[config.mk]
export PLATFORM = asap7
export DESIGN_NAME = clk_divider_prog
export DESIGN_NICKNAME = d
export VERILOG_FILES = /design/src/rtl/clk_divider_prog.sv
export SDC_FILE = /design/constraint.sdc
export NUM_CORES = 1
export LEC_CHECK = 0
export ABC_CLOCK_PERIOD_IN_PS = 509
export BUFFER_PORTS_ARGS = -buffer_cell BUFx2_ASAP7_75t_R
export CAP_MARGIN = 15
export CORE_ASPECT_RATIO = 0.5
export CORE_MARGIN = 0.5
export CORE_UTILIZATION = 50
export CORNER = WC
export CTS_CLUSTER_DIAMETER = 20
export CTS_CLUSTER_SIZE = 28
export DETAILED_ROUTE_END_ITERATION = 8
export PLACE_DENSITY = 0.74
export SLEW_MARGIN = 0
export SYNTH_ARGS = -nofsm -noshare
export SYNTH_HDL_FRONTEND = slang
export SYNTH_SLANG_ARGS = --single-unit
[constraint.sdc]
# times in ps, capacitances in fF
create_clock -name clk -period 509 [get_ports clk]
set_clock_uncertainty 15 [all_clocks]
set_input_delay 25.45 -clock clk [delete_from_list [all_inputs] [get_ports clk]]
set_output_delay 25.45 -clock clk [all_outputs]
set_load 10 [all_outputs]
[src/rtl/clk_divider_prog.sv]
// Programmable 50%-duty clock divider with single-cycle rise/fall strobes.
// A ready/valid divisor update takes effect at a half-period boundary, or at once while disabled.
module clk_divider_prog #(
  parameter int unsigned WIDTH       = 32,
  parameter int unsigned DEFAULT_DIV = 32'd250000
) (
  input  logic             clk,
  input  logic             rst_n,
  input  logic             en,
  input  logic             clr,
  input  logic [WIDTH-1:0] div_in,
  input  logic             load_valid,
  output logic             load_ready,
  output logic [WIDTH-1:0] div_active,
  output logic             clkout,
  output logic             rise_tick,
  output logic             fall_tick
);

  localparam logic [WIDTH-1:0] RESET_DIV = WIDTH'(DEFAULT_DIV);
  localparam logic [WIDTH-1:0] CNT_ONE   = WIDTH'(1);
  localparam logic [WIDTH-1:0] CNT_ZERO  = WIDTH'(0);

  logic [WIDTH-1:0] count_r;
  logic [WIDTH-1:0] div_pending_r;
  logic             pending_r;

  logic             bnd_s;
  logic             accept_s;
  logic             apply_s;

  // Decode the half-period boundary, handshake acceptance and divisor application
  always_comb begin
    bnd_s    = en && !clr && (count_r == div_active);
    accept_s = load_valid && !pending_r;
    // Applying only when the counter also restarts keeps count <= div_active
    apply_s  = pending_r && (!en || bnd_s);
  end

  assign load_ready = ~pending_r;

  // Counter, divided clock, strobes and divisor registers
  always_ff @(posedge clk or negedge rst_n) begin
    if (!rst_n) begin
      count_r       <= CNT_ZERO;
      clkout        <= 1'b0;
      rise_tick     <= 1'b0;
      fall_tick     <= 1'b0;
      div_active    <= RESET_DIV;
      div_pending_r <= CNT_ZERO;
      pending_r     <= 1'b0;
    end else begin
      rise_tick <= 1'b0;
      fall_tick <= 1'b0;

      if (clr) begin
        count_r <= CNT_ZERO;
        clkout  <= 1'b0;
      end else if (!en) begin
        if (pending_r) begin
          count_r <= CNT_ZERO;
        end else begin
          count_r <= count_r;
        end
      end else if (bnd_s) begin
        count_r   <= CNT_ZERO;
        clkout    <= ~clkout;
        rise_tick <= ~clkout;
        fall_tick <= clkout;
      end else begin
        count_r <= count_r + CNT_ONE;
      end

      if (apply_s) begin
        div_active <= div_pending_r;
        pending_r  <= 1'b0;
      end else if (accept_s) begin
        div_pending_r <= div_in;
        pending_r     <= 1'b1;
      end else begin
        pending_r <= pending_r;
      end
    end
  end

endmodule

## Word-level counts from Yosys, hierarchy flattened

Cells that the tools add are included.

- Add/sub/neg operators: 1
- Equality and inequality tests: 1
- Mux-type cells: 15
- Bitwise gates (word level): 3
- Reduce and logical (&&, ||, !) cells: 14

Operator list:

| cell | number |
|---|---|
| $mux W32 | 4 |
| $add A32 B1 Y32 const B | 1 |
| $eq A32 B32 Y1 | 1 |
| $mux W1 | 11 |
| $reduce_bool A2 Y1 | 3 |
| $logic_and A1 B1 Y1 | 4 |
| $reduce_and A2 Y1 | 2 |
| $logic_not A1 Y1 | 3 |
| $not A1 Y1 | 3 |
| $reduce_bool A3 Y1 | 1 |
| $logic_or A1 B1 Y1 | 1 |

- Bits in registers: 100
- Bits of input ports: 37
- Output and inout bits: 36
- Word-level logic and storage cells: 41

## Longest topological paths before layout

Gate-level depths: netlist of the first run.

- Depth in word-level cells: 7
- Depth in mapped cells: 9

## Worst setup path after synthesis of the first run

No wires, ideal clock.

- Path kind: reg2reg
- From: register div_active[13]
- To: register div_active[23]
- Setup time: 10.6 ps
- Arrival: 563.7 ps
- Required time: 483.4 ps
- Slack: -80.3 ps
- Cell stages (with the launch flop): 9
- Path through: DFFASRHQNx1 INVx1 AO222x2 OR4x1 BUFx2 BUFx2 OR5x1 OA211x2 BUFx6f

- Cells in the longest elaborated chain, start to end: 4

RTL lines:

| item | RTL line | text |
|---|---|---|
| from (decl) | 14 | `output logic [WIDTH-1:0] div_active,` |
| from (signal assigned) | 75 | `div_active <= div_pending_r;` |
| $eq A32 B32 Y1 | 34 | `bnd_s = en && !clr && (count_r == div_active);` |
| $logic_and A1 B1 Y1 | 34 |  |
| $logic_or A1 B1 Y1 | 37 | `apply_s = pending_r && (!en \|\| bnd_s);` |
| $logic_and A1 B1 Y1 | 37 |  |

No other way between the ends.
A chain may end at the register's enable or synchronous reset.

## Worst setup path after layout of the first run

- From: register div_active[17]
- To: register div_active[10]

Same word-level chain as after synthesis.

==> impl_metrics.toml, run 1 <==
[sta]
max_freq_mhz = 1800
setup_viol = 65
rsz0062_at_grt = "yes"
period_minus_slack_ps = 555
worst_pin_slew_ps = 196
final_hold_viol_count = 0
setup_ws_ps = -45.7
drv_slew = 0
max_slew_margin_pct = 38.7
period_share_pct = 109

[clocking]
clock-root-buffer = "BUFx4"
cts-buffers-inserted = 9
clk_pin_slew_ps = 52
clock_path_buffers = 2
cts_tree = "built"
clk_latency_ps = 104
h-tree-depth = 3
cts_sinks = 100

[placed_design]
numPlacedInstances = 990
place_ws_ps = -46.9
hpwl_mm = 1.63
io_buffers = 72
gp_congestion = 0.629

[synthesis]
ys_ff_latch = 100
synth.top_cells.by_count = "100 x DFFASRHQNx1, 75 x NAND2x1, 70 x INVx1, 64 x OA211x2"
yosysWarnings = 1
yosys.cell_types.count = 35
yosysTopAreaCell = "DFFASRHQNx1"
async_reset_ff_share_pct = 100
synth.top_cells.by_area = "DFFASRHQNx1 39%, OA211x2 7.7%, NAND2x1 6.8%, OR5x1 5.2%, BUFx6f 4.8%"
synthFlopType = "DFFASRHQNx1"
syn_area_um2 = 96.7
netlist_instances = 712
syn_area_per_cell_um2 = 0.136
synth.top_cell.area_share_pct = 39.2
ys_seq_area_share_pct = 39.2
post-synth-top-count-cell = "DFFASRHQNx1"

[grt]
grt_pass1_vias = 7340
grt_usage_pct = 12.6
grt_pass1_wl_mm = 3.64
grt_max_degree = 62
gr-total-overflow = 0

[route]
ant_nets = 0
drt_iter0_markers = 282
route.detailed.drc = 0
drt-total-wl_mm = 2.34
vias = 8309
wl_per_cell_um = 2.06
first_pass_iters = 4
vias_per_cell = 7.33

[critical_path]
worstSetupStartpointType = "register"
endpoint_kind = "register"
arrival_ps = 636
critPathMaxFanout = 23
path_class = "register to register"
cp.required_ps = 590

[min_path]
worstHoldPathType = "primary input to register"

[floorplanning]
num_rows = 36
ios = 73
core_um2 = 191
chipWidth_um = 20.7
die_h_um = 10.8
initial_utilization_pct = 50.7
die_area_um2 = 224

[cells_and_area]
nets = 1093
areaGrowthSynthToFinish_pct = 26.0
n_antenna_cell = 0
layout-drive-gt1-share_pct = 44.2
finalNonFillerCells = 1133
fillers = 1002

[status]
status = "complete, but fails checks"
failed_checks = "setup timing"

[pwr]
total_leakage_power_uw = 1.32
power.density_nw_per_um2 = 5130
peakVddDrop_v = 0.00191

[run]
drv_cap = 0
sequential cells by signal, indices dropped and copies added, names as in the netlist:
signal / cells
pending_r: 1
count_r: 32
rise_tick: 1
div_pending_r: 32
div_active: 32
clkout: 1
fall_tick: 1
timing repair:
action,CTS,global route
setup buffers,8,6
endpoints found under the setup margin,67,68
gates cloned,4,2
endpoints found under the hold margin,90,1
pin swaps,24,19
hold buffers,106,1
per-stage QoR:
step	TNS, ps	utilization [%]	total power, uW	hold WS (ps)	area, um2
3_3_place_gp	-2136	57.5	485	46.5	110
3_5_place_dp	-2225	57.5	487	46.8	110
4_1_cts	-1766	63.4	619	0.137	121
6_report	-2353	63.9	624	6.24	122
2_1_floorplan	-2733	-	452	-32.4	102
5_1_grt	-2698	63.9	644	1.45	122
final cells by class:
class / count / area [um2] / share of cell area, %
repair buffers: 317 / 24.9 / 20.4
tie cells: 100 / 4.37 / 3.59
inverters: 85 / 4.13 / 3.39
flip-flops and latches: 100 / 37.9 / 31.1
multi-input cells: 443 / 46.5 / 38.2
clock inverters: 6 / 0.831 / 0.682
well taps: 72 / 2.10 / 1.72
clock buffers: 10 / 1.12 / 0.922
layer usage:
layer | wire (um) | part of all wire (%) | vias to the layer above | GRT usage (%)
M1 | - | - | 3072 | -
M2 | 850 | 36 | 4380 | 32.8
M3 | 1070 | 46 | 783 | 23.4
M4 | 368 | 16 | 68 | 4.16
M5 | 41 | 1.8 | 6 | 2.03
M6 | 3 | 0.13 | 0 | 0
M7 | 0 | 0 | - | 0
logic make-up (layout without fill, tap and decap cells):
logic type	Yosys count	in the layout	synth area share, %
AOI/OAI and AO/OA	144	144	17.1
xor gates and xnor gates	22	22	3.65
buffers and inverters	170	418	13.1
DFF	100	100	39.2
other	1	100	0.0453
and+or+nand+nor	275	277	26.9
cell usage in the layout (no fill, tap or decap), types with 2 or more instances in the layout:
| cell type | n |
|---|---|
| AND2x2 | 7 |
| INVx1 | 65 |
| INVx4 | 3 |
| NAND2x1 | 75 |
| OR2x2 | 7 |
| BUFx3 | 18 |
| XNOR2x2 | 5 |
| OAI21x1 | 8 |
| INVx6 | 2 |
| BUFx2 | 278 |
| OR2x6 | 2 |
| BUFx6f | 15 |
| AO22x1 | 19 |
| TIEHIx1 | 100 |
| DFFASRHQNx1 | 100 |
| OR4x1 | 19 |
| OR5x1 | 43 |
| AOI21x1 | 2 |
| INVx3 | 6 |
| OA211x2 | 64 |
| INVx2 | 13 |
| OAI22x1 | 3 |
| AO21x1 | 36 |
| AO22x2 | 3 |
| AO31x2 | 2 |
| NOR2x1 | 41 |
| OR3x2 | 2 |
| BUFx10 | 2 |
| AND4x1 | 19 |
| BUFx5 | 2 |
| AND3x1 | 13 |
| BUFx4 | 10 |
| XOR2x2 | 17 |
| OA21x2 | 3 |
| OR3x1 | 46 |
path summary, 6_finish.rpt:
check,depth (start not counted),slack (ps),endpoint,start
max,6,-46,div_active[10],div_active[17]
min,5,6,div_pending_r[24],div_in[24]
max reg2reg,6,-46,div_active[10],div_active[17]
min reg2reg,1,99,fall_tick,clkout
max in group asynchronous,5,382,div_active[16],rst_n
min in group asynchronous,5,12,div_pending_r[18],rst_n
power breakdown:
group,total (uW),leakage (uW),switching (uW),internal (uW)
combinational,331,1.08,184,146
sequential,186,0.205,22.3,163
clock,107,0.0308,69.0,38.3
worst max-delay path, cell delays in order, from the launching register on:
cell and delay (ps):
DFFASRHQNx1 131, AO22x1 58, OR5x1 72, OR4x1 84
BUFx6f 52, OR5x1 74, OA211x2 56
Note: power is estimated with default switching activity, not from simulation.
==> inputs of run 2 (changes only) <==
--- a/config.mk
+++ b/config.mk
@@ -5,6 +5,7 @@
 export SDC_FILE = /design/constraint.sdc
 export NUM_CORES = 1
 export LEC_CHECK = 0
+export ABC_AREA = 1
 export ABC_CLOCK_PERIOD_IN_PS = 509
 export BUFFER_PORTS_ARGS = -buffer_cell BUFx2_ASAP7_75t_R
 export CAP_MARGIN = 15
==> run 2 against run 1 <==
  * The run now ends clean
  * First-iteration DRC count is 48% lower
  * Setup slack improved by 53 ps
  * Utilization up 0.13 points
  * Flip-flop and latch count did not move
  * Sequential power up 9%
  * Register-to-register slack better by 53 ps
  * Critical path depth is 5 higher
  * Total power is 5.3% higher
  * Non-clock buffer count down 65
  * Cell area about the same
  * Sequential share of layout area about the same
  * Critical path type unchanged
  * Largest power group unchanged
  * Highest routed layer is now M5
==> impl_metrics.toml, run 2 <==
[sta]
setup_viol = 0
rsz0062_at_grt = "no"
drv_slew = 0
period_minus_slack_ps = 501
final_hold_viol_count = 0
worst_pin_slew_ps = 169
setup_ws_ps = 7.57
max_slew_margin_pct = 47.1
period_share_pct = 98.5
max_freq_mhz = 1990
tns_ps = 0

[grt]
grt_use_m4_pct = 3.02
gr-total-overflow = 0
use_m2_pct = 30.5
grt_usage_pct = 12.0
grt_pass1_wl_mm = 3.30
grt_max_degree = 43
busiest_layer = "M2"
grt_pass1_vias = 6403
grtUsagem3_pct = 23.8

[placed_design]
hpwl_mm = 1.66
post_dp_cell_area_um2 = 111
io_buffers = 72
gp_congestion = 0.607
place_ws_ps = -4.12

[synthesis]
synth.top_cells.by_area = "DFFASRHQNx1 39%, NAND2x1 9.3%, NAND3x1 6.5%, OAI21x1 5.0%, XNOR2x2 4.5%"
post-synth-top-count-cell = "NAND2x1"
yosysTopAreaCell = "DFFASRHQNx1"
yosys.cell_types.count = 30
ys_seq_area_share_pct = 39.3
netlist_instances = 690
synthFlopType = "DFFASRHQNx1"
syn_area_um2 = 96.4
synth.top_cells.by_count = "103 x NAND2x1, 100 x DFFASRHQNx1, 95 x INVx1, 47 x AND3x1"
synth.top_cell.area_share_pct = 39.3
syn_area_per_cell_um2 = 0.140
ys_ff_latch = 100
async_reset_ff_share_pct = 100
yosysWarnings = 1

[cells_and_area]
reg_top3 = "count_r: 32 flops, div_active: 32 flops, div_pending_r: 32 flops"
fillers = 906
n_antenna_cell = 0
nets = 1055
layout-drive-gt1-share_pct = 34.0
fin_area_um2 = 122
layout_common_cells = "233 x BUFx2, 103 x NAND2x1, 100 x DFFASRHQNx1, 100 x TIEHIx1, 93 x INVx1"
fin_util_pct = 64.1
final_common_cell = "BUFx2"
areaGrowthSynthToFinish_pct = 26.2

[min_path]
worstHoldPathType = "primary input to register"

[route]
vias = 7362
ant_nets = 0
drt-total-wl_mm = 2.19
route.detailed.drc = 0
drt_iter0_markers = 146
first_pass_iters = 4
vias_per_cell = 6.72
wl_per_cell_um = 2.00

[clocking]
clock_path_buffers = 2
clock-root-buffer = "BUFx4"
h-tree-depth = 3
clk_pin_slew_ps = 54
cts_sinks = 100
cts_tree = "built"
clk_latency_ps = 103
cts-buffers-inserted = 9

[floorplanning]
initial_utilization_pct = 50.8
die_h_um = 10.8
num_rows = 36
die_area_um2 = 223
ios = 73
chipWidth_um = 20.6
core_um2 = 190

[pwr]
power.density_nw_per_um2 = 5400
peakVddDrop_v = 0.00285
total_leakage_power_uw = 1.14

[status]
status = "finished, final reports clean"

[critical_path]
arrival_ps = 554
path_class = "register to register"
endpoint_kind = "register"
critPathMaxFanout = 12
cp.required_ps = 562
worstSetupStartpointType = "register"

[run]
drv_cap = 0
==> run 2: cell types whose count changed after synthesis, sizes merged, moves of 34 or more <==
cell	change
BUF	-51
NAND3	+39
OR5	-42
AND3	+34
OA211	-64
OR3	-48
==> run 2: cell type report <==
type / instances / area [um2] / area share, %
Timing Repair Buffer: 252 / 19.4 / 16.0
Clock buffer: 10 / 1.12 / 0.922
Inverter: 98 / 4.37 / 3.59
Tie cell: 100 / 4.37 / 3.59
Multi-Input combinational cell: 457 / 51.0 / 41.9
Sequential cell: 100 / 37.9 / 31.1
Tap cell: 72 / 2.10 / 1.73
Clock inverter: 6 / 1.36 / 1.11
==> run 2: worst max-delay path, cell delays in order (launching register included) <==
cell,delay [ps]
DFFASRHQNx1,128
XOR2x2,65
NOR2x1,18
NAND2x1,23
NOR2x1,19
NAND2x1,22
NOR2x1,24
AOI21x1,23
BUFx6f,34
BUFx6f,38
OAI21x1,21
NAND2x1,30
==> run 2: worst paths after layout <==
| check | startpoint | to | slack (ps) | cells past startpoint |
|---|---|---|---|---|
| min reg2reg | div_pending_r[24] | div_active[24] | 88 | 3 |
| max reg2reg | div_active[4] | div_active[17] | 8 | 11 |
| max | div_active[4] | div_active[17] | 8 | 11 |
| max in group asynchronous | rst_n | div_active[17] | 393 | 5 |
| min | div_in[18] | div_pending_r[18] | 3 | 5 |
| min in group asynchronous | rst_n | count_r[31] | 17 | 5 |
==> run 2: repair_timing <==
action                                  CTS  global route
setup buffers                             0             5
hold buffers                             76            24
gates cloned                              0             2
endpoints found under the setup margin    6            65
hold endpoints to repair                 85            24
pin swaps                                 0             2
==> run 2: cells by family (layout without fill, tap and decap cells) <==
| logic type | Yosys count | in the layout | share of synthesized area [%] |
|---|---|---|---|
| and+or+nand+nor | 269 | 269 | 28.1 |
| buffers and inverters | 132 | 366 | 7.91 |
| AOI/OAI and AO/OA | 124 | 124 | 13.9 |
| DFF | 100 | 100 | 39.3 |
| xor gates and xnor gates | 64 | 64 | 10.8 |
| other | 1 | 100 | 0.0454 |
==> run 2: power by group <==
| part | internal (uW) | switching, uW |
|---|---|---|
| sequential | 177 | 24.6 |
| clock | 40.0 | 72.6 |
| combinational | 128 | 215 |
==> run 2: metal layers <==
metal / up-vias / wire [um] / part of all wire (%)
M3: 542 / 1050 / 48
M6: 0 / 0 / 0
M1: 2744 / - / -
M5: 0 / 34 / 1.6
M4: 62 / 268 / 12
M2: 4014 / 836 / 38
M7: - / 0 / 0
==> run 2: metrics by stage <==
stage	instances	total power, uW	hold WS (ps)
3_5_place_dp	972	534	58.0
3_3_place_gp	972	531	59.9
6_report	1095	658	3.39
2_1_floorplan	789	469	-32.4
4_1_cts	1064	651	0.604
5_1_grt	1095	678	0.807
==> inputs of run 3 (changes only) <==
--- a/config.mk
+++ b/config.mk
@@ -9,7 +9,6 @@
 export ABC_CLOCK_PERIOD_IN_PS = 509
 export BUFFER_PORTS_ARGS = -buffer_cell BUFx2_ASAP7_75t_R
 export CAP_MARGIN = 15
-export CORE_ASPECT_RATIO = 0.5
 export CORE_MARGIN = 0.5
 export CORE_UTILIZATION = 50
 export CORNER = WC
==> run 3 against run 2 <==
  * Hold slack better by 2.5 ps
  * Sequential share of layout area down 0.51 points
  * Cell area up 1.7%
  * First-iteration DRC count up 12%
  * Fmax down 0.65%
  * Sequential power down 2%
  * Combinational power up 3%
  * Highest routed layer unchanged
  * Utilization up 0.94 points
==> impl_metrics.toml, run 3 (synthesis gave the netlist of run 2 again) <==
[status]
status = "finished, final reports clean"

[sta]
tns_ps = 0
setup_viol = 0
drv_slew = 0
period_share_pct = 99.2
final_hold_viol_count = 0
worst_pin_slew_ps = 189
max_freq_mhz = 1980
rsz0062_at_grt = "yes"
period_minus_slack_ps = 505
setup_ws_ps = 4.27
max_slew_margin_pct = 40.9
hold_slack_ps = 5.88

[placed_design]
place_ws_ps = 6.43
hpwl_mm = 1.52
gp_congestion = 0.588
numPlacedInstances = 1006
io_buffers = 72

[route]
route.detailed.drc = 0
drt_iter0_markers = 163
wl_per_cell_um = 1.92
ant_nets = 0
vias_per_cell = 6.44
first_pass_iters = 4
vias = 7268
drt-total-wl_mm = 2.17

[clocking]
clock_path_buffers = 2
cts_tree = "built"
cts_sinks = 100
clock-root-buffer = "BUFx4"
clk_latency_ps = 102
h-tree-depth = 3
cts-buffers-inserted = 9
clk_pin_slew_ps = 52

[pwr]
power.density_nw_per_um2 = 5340
peakVddDrop_v = 0.00193
total_leakage_power_uw = 1.16

[cells_and_area]
reg_top3 = "count_r: 32 flops, div_active: 32 flops, div_pending_r: 32 flops"
final_common_cell = "BUFx2"
n_antenna_cell = 0
nets = 1058
areaGrowthSynthToFinish_pct = 28.3
layout-drive-gt1-share_pct = 34.8
fin_util_pct = 65.0
layout_common_cells = "227 x BUFx2, 103 x NAND2x1, 100 x DFFASRHQNx1, 100 x TIEHIx1, 93 x INVx1"
finalNonFillerCells = 1128

[floorplanning]
ios = 73
die_h_um = 14.9
die_area_um2 = 222
num_rows = 51
initial_utilization_pct = 50.7
chipWidth_um = 14.9
core_um2 = 190

[critical_path]
regToRegSetupSlack_ps = 4
crit_slowest_cell = "DFFASRHQNx1"
critPathMaxFanout = 6
path_depth = 12
r2r_start = "div_active[9]"
ff2ff_path_depth = 12
arrival_ps = 561
startpoint = "div_active[9]"
crit_end = "div_active[18]"
path_class = "register to register"
endpoint_kind = "register"
cp_slowest_stage_delay_ps = 114
worst_path_most_repeated_cell = "NAND2x1"
r2r-end = "div_active[18]"
cp.required_ps = 565
crit_family = "simple AND/OR/NAND/NOR gates"
worstSetupStartpointType = "register"
worst-path-buf-inv = 3
path_cells = "BUFx3, XNOR2x2, NAND2x1, NOR2x1, NAND2x1, NOR2x1, NAND2x1, OAI21x1, BUFx6f, BUFx6f, NAND3x2, NAND2x1"

[min_path]
hp-start = "div_in[19]"
worstHoldPathType = "primary input to register"

[grt]
gr-total-overflow = 0
grt_pass1_wl_mm = 3.27
grt_pass1_vias = 6707
grt_max_degree = 46
grt_usage_pct = 11.6

[run]
drv_cap = 0
-- run 3: how the worst min path moves through the flow --
stage / end / slack, ps / depth (start not counted)
after global placement: div_pending_r[0] / 62 / 1
after floorplan: div_active[12] / -32 / 0
after CTS: div_pending_r[12] / 0.07 / 5
after global routing: div_pending_r[2] / -0.6 / 5
final: div_pending_r[19] / 6 / 5
after detailed placement: div_pending_r[1] / 63 / 1
-- run 3: area by class of cell --
class                   count  area [um2]
clock inverters             5       0.714
multi-input cells         457        51.9
clock buffers              11        1.33
repair buffers            255        20.1
fillers                   969        66.6
well taps                 102        2.97
tie cells                 100        4.37
flip-flops and latches    100        37.9
inverters                  98        4.37
-- run 3: where the power goes --
group          internal (uW)  total (uW)  switching, uW
Combinational            133         355            221
Clock                   43.0         109           66.2
Sequential               177         197           19.8
Total                    352         661            307
-- run 3: layer usage --
metal / vias up / track usage, % / routed length, um
M7: - / 0 / 0
M6: 0 / 0 / 0
M5: 0 / 3.08 / 51
M4: 61 / 2.10 / 209
M3: 462 / 24.1 / 1140
M2: 4001 / 27.1 / 763
M1: 2744 / - / -
-- run 3: through the flow --
| step | instance area, um2 | total power (uW) |
|---|---|---|
| 4_1_cts | 120 | 649 |
| 2_1_floorplan | 101 | 469 |
| 3_5_place_dp | 112 | 535 |
| 6_report | 124 | 661 |
| 5_1_grt | 124 | 681 |
| 3_3_place_gp | 112 | 532 |
-- run 3: timing repair --
action	4_1_cts	5_1_grt
endpoints found under the hold margin	88	14
setup buffers	1	9
cloned	0	4
setup endpoints to repair	2	56
pin swaps	0	5
hold buffers	78	14
-- run 3: worst register-to-register path, stage by stage (launching register included) --
cell and delay (ps):
DFFASRHQNx1 114, BUFx3 41, XNOR2x2 44, NAND2x1 16, NOR2x1 21, NAND2x1 23, NOR2x1 22, NAND2x1 19
OAI21x1 32, BUFx6f 41, BUFx6f 44, NAND3x2 19, NAND2x1 23
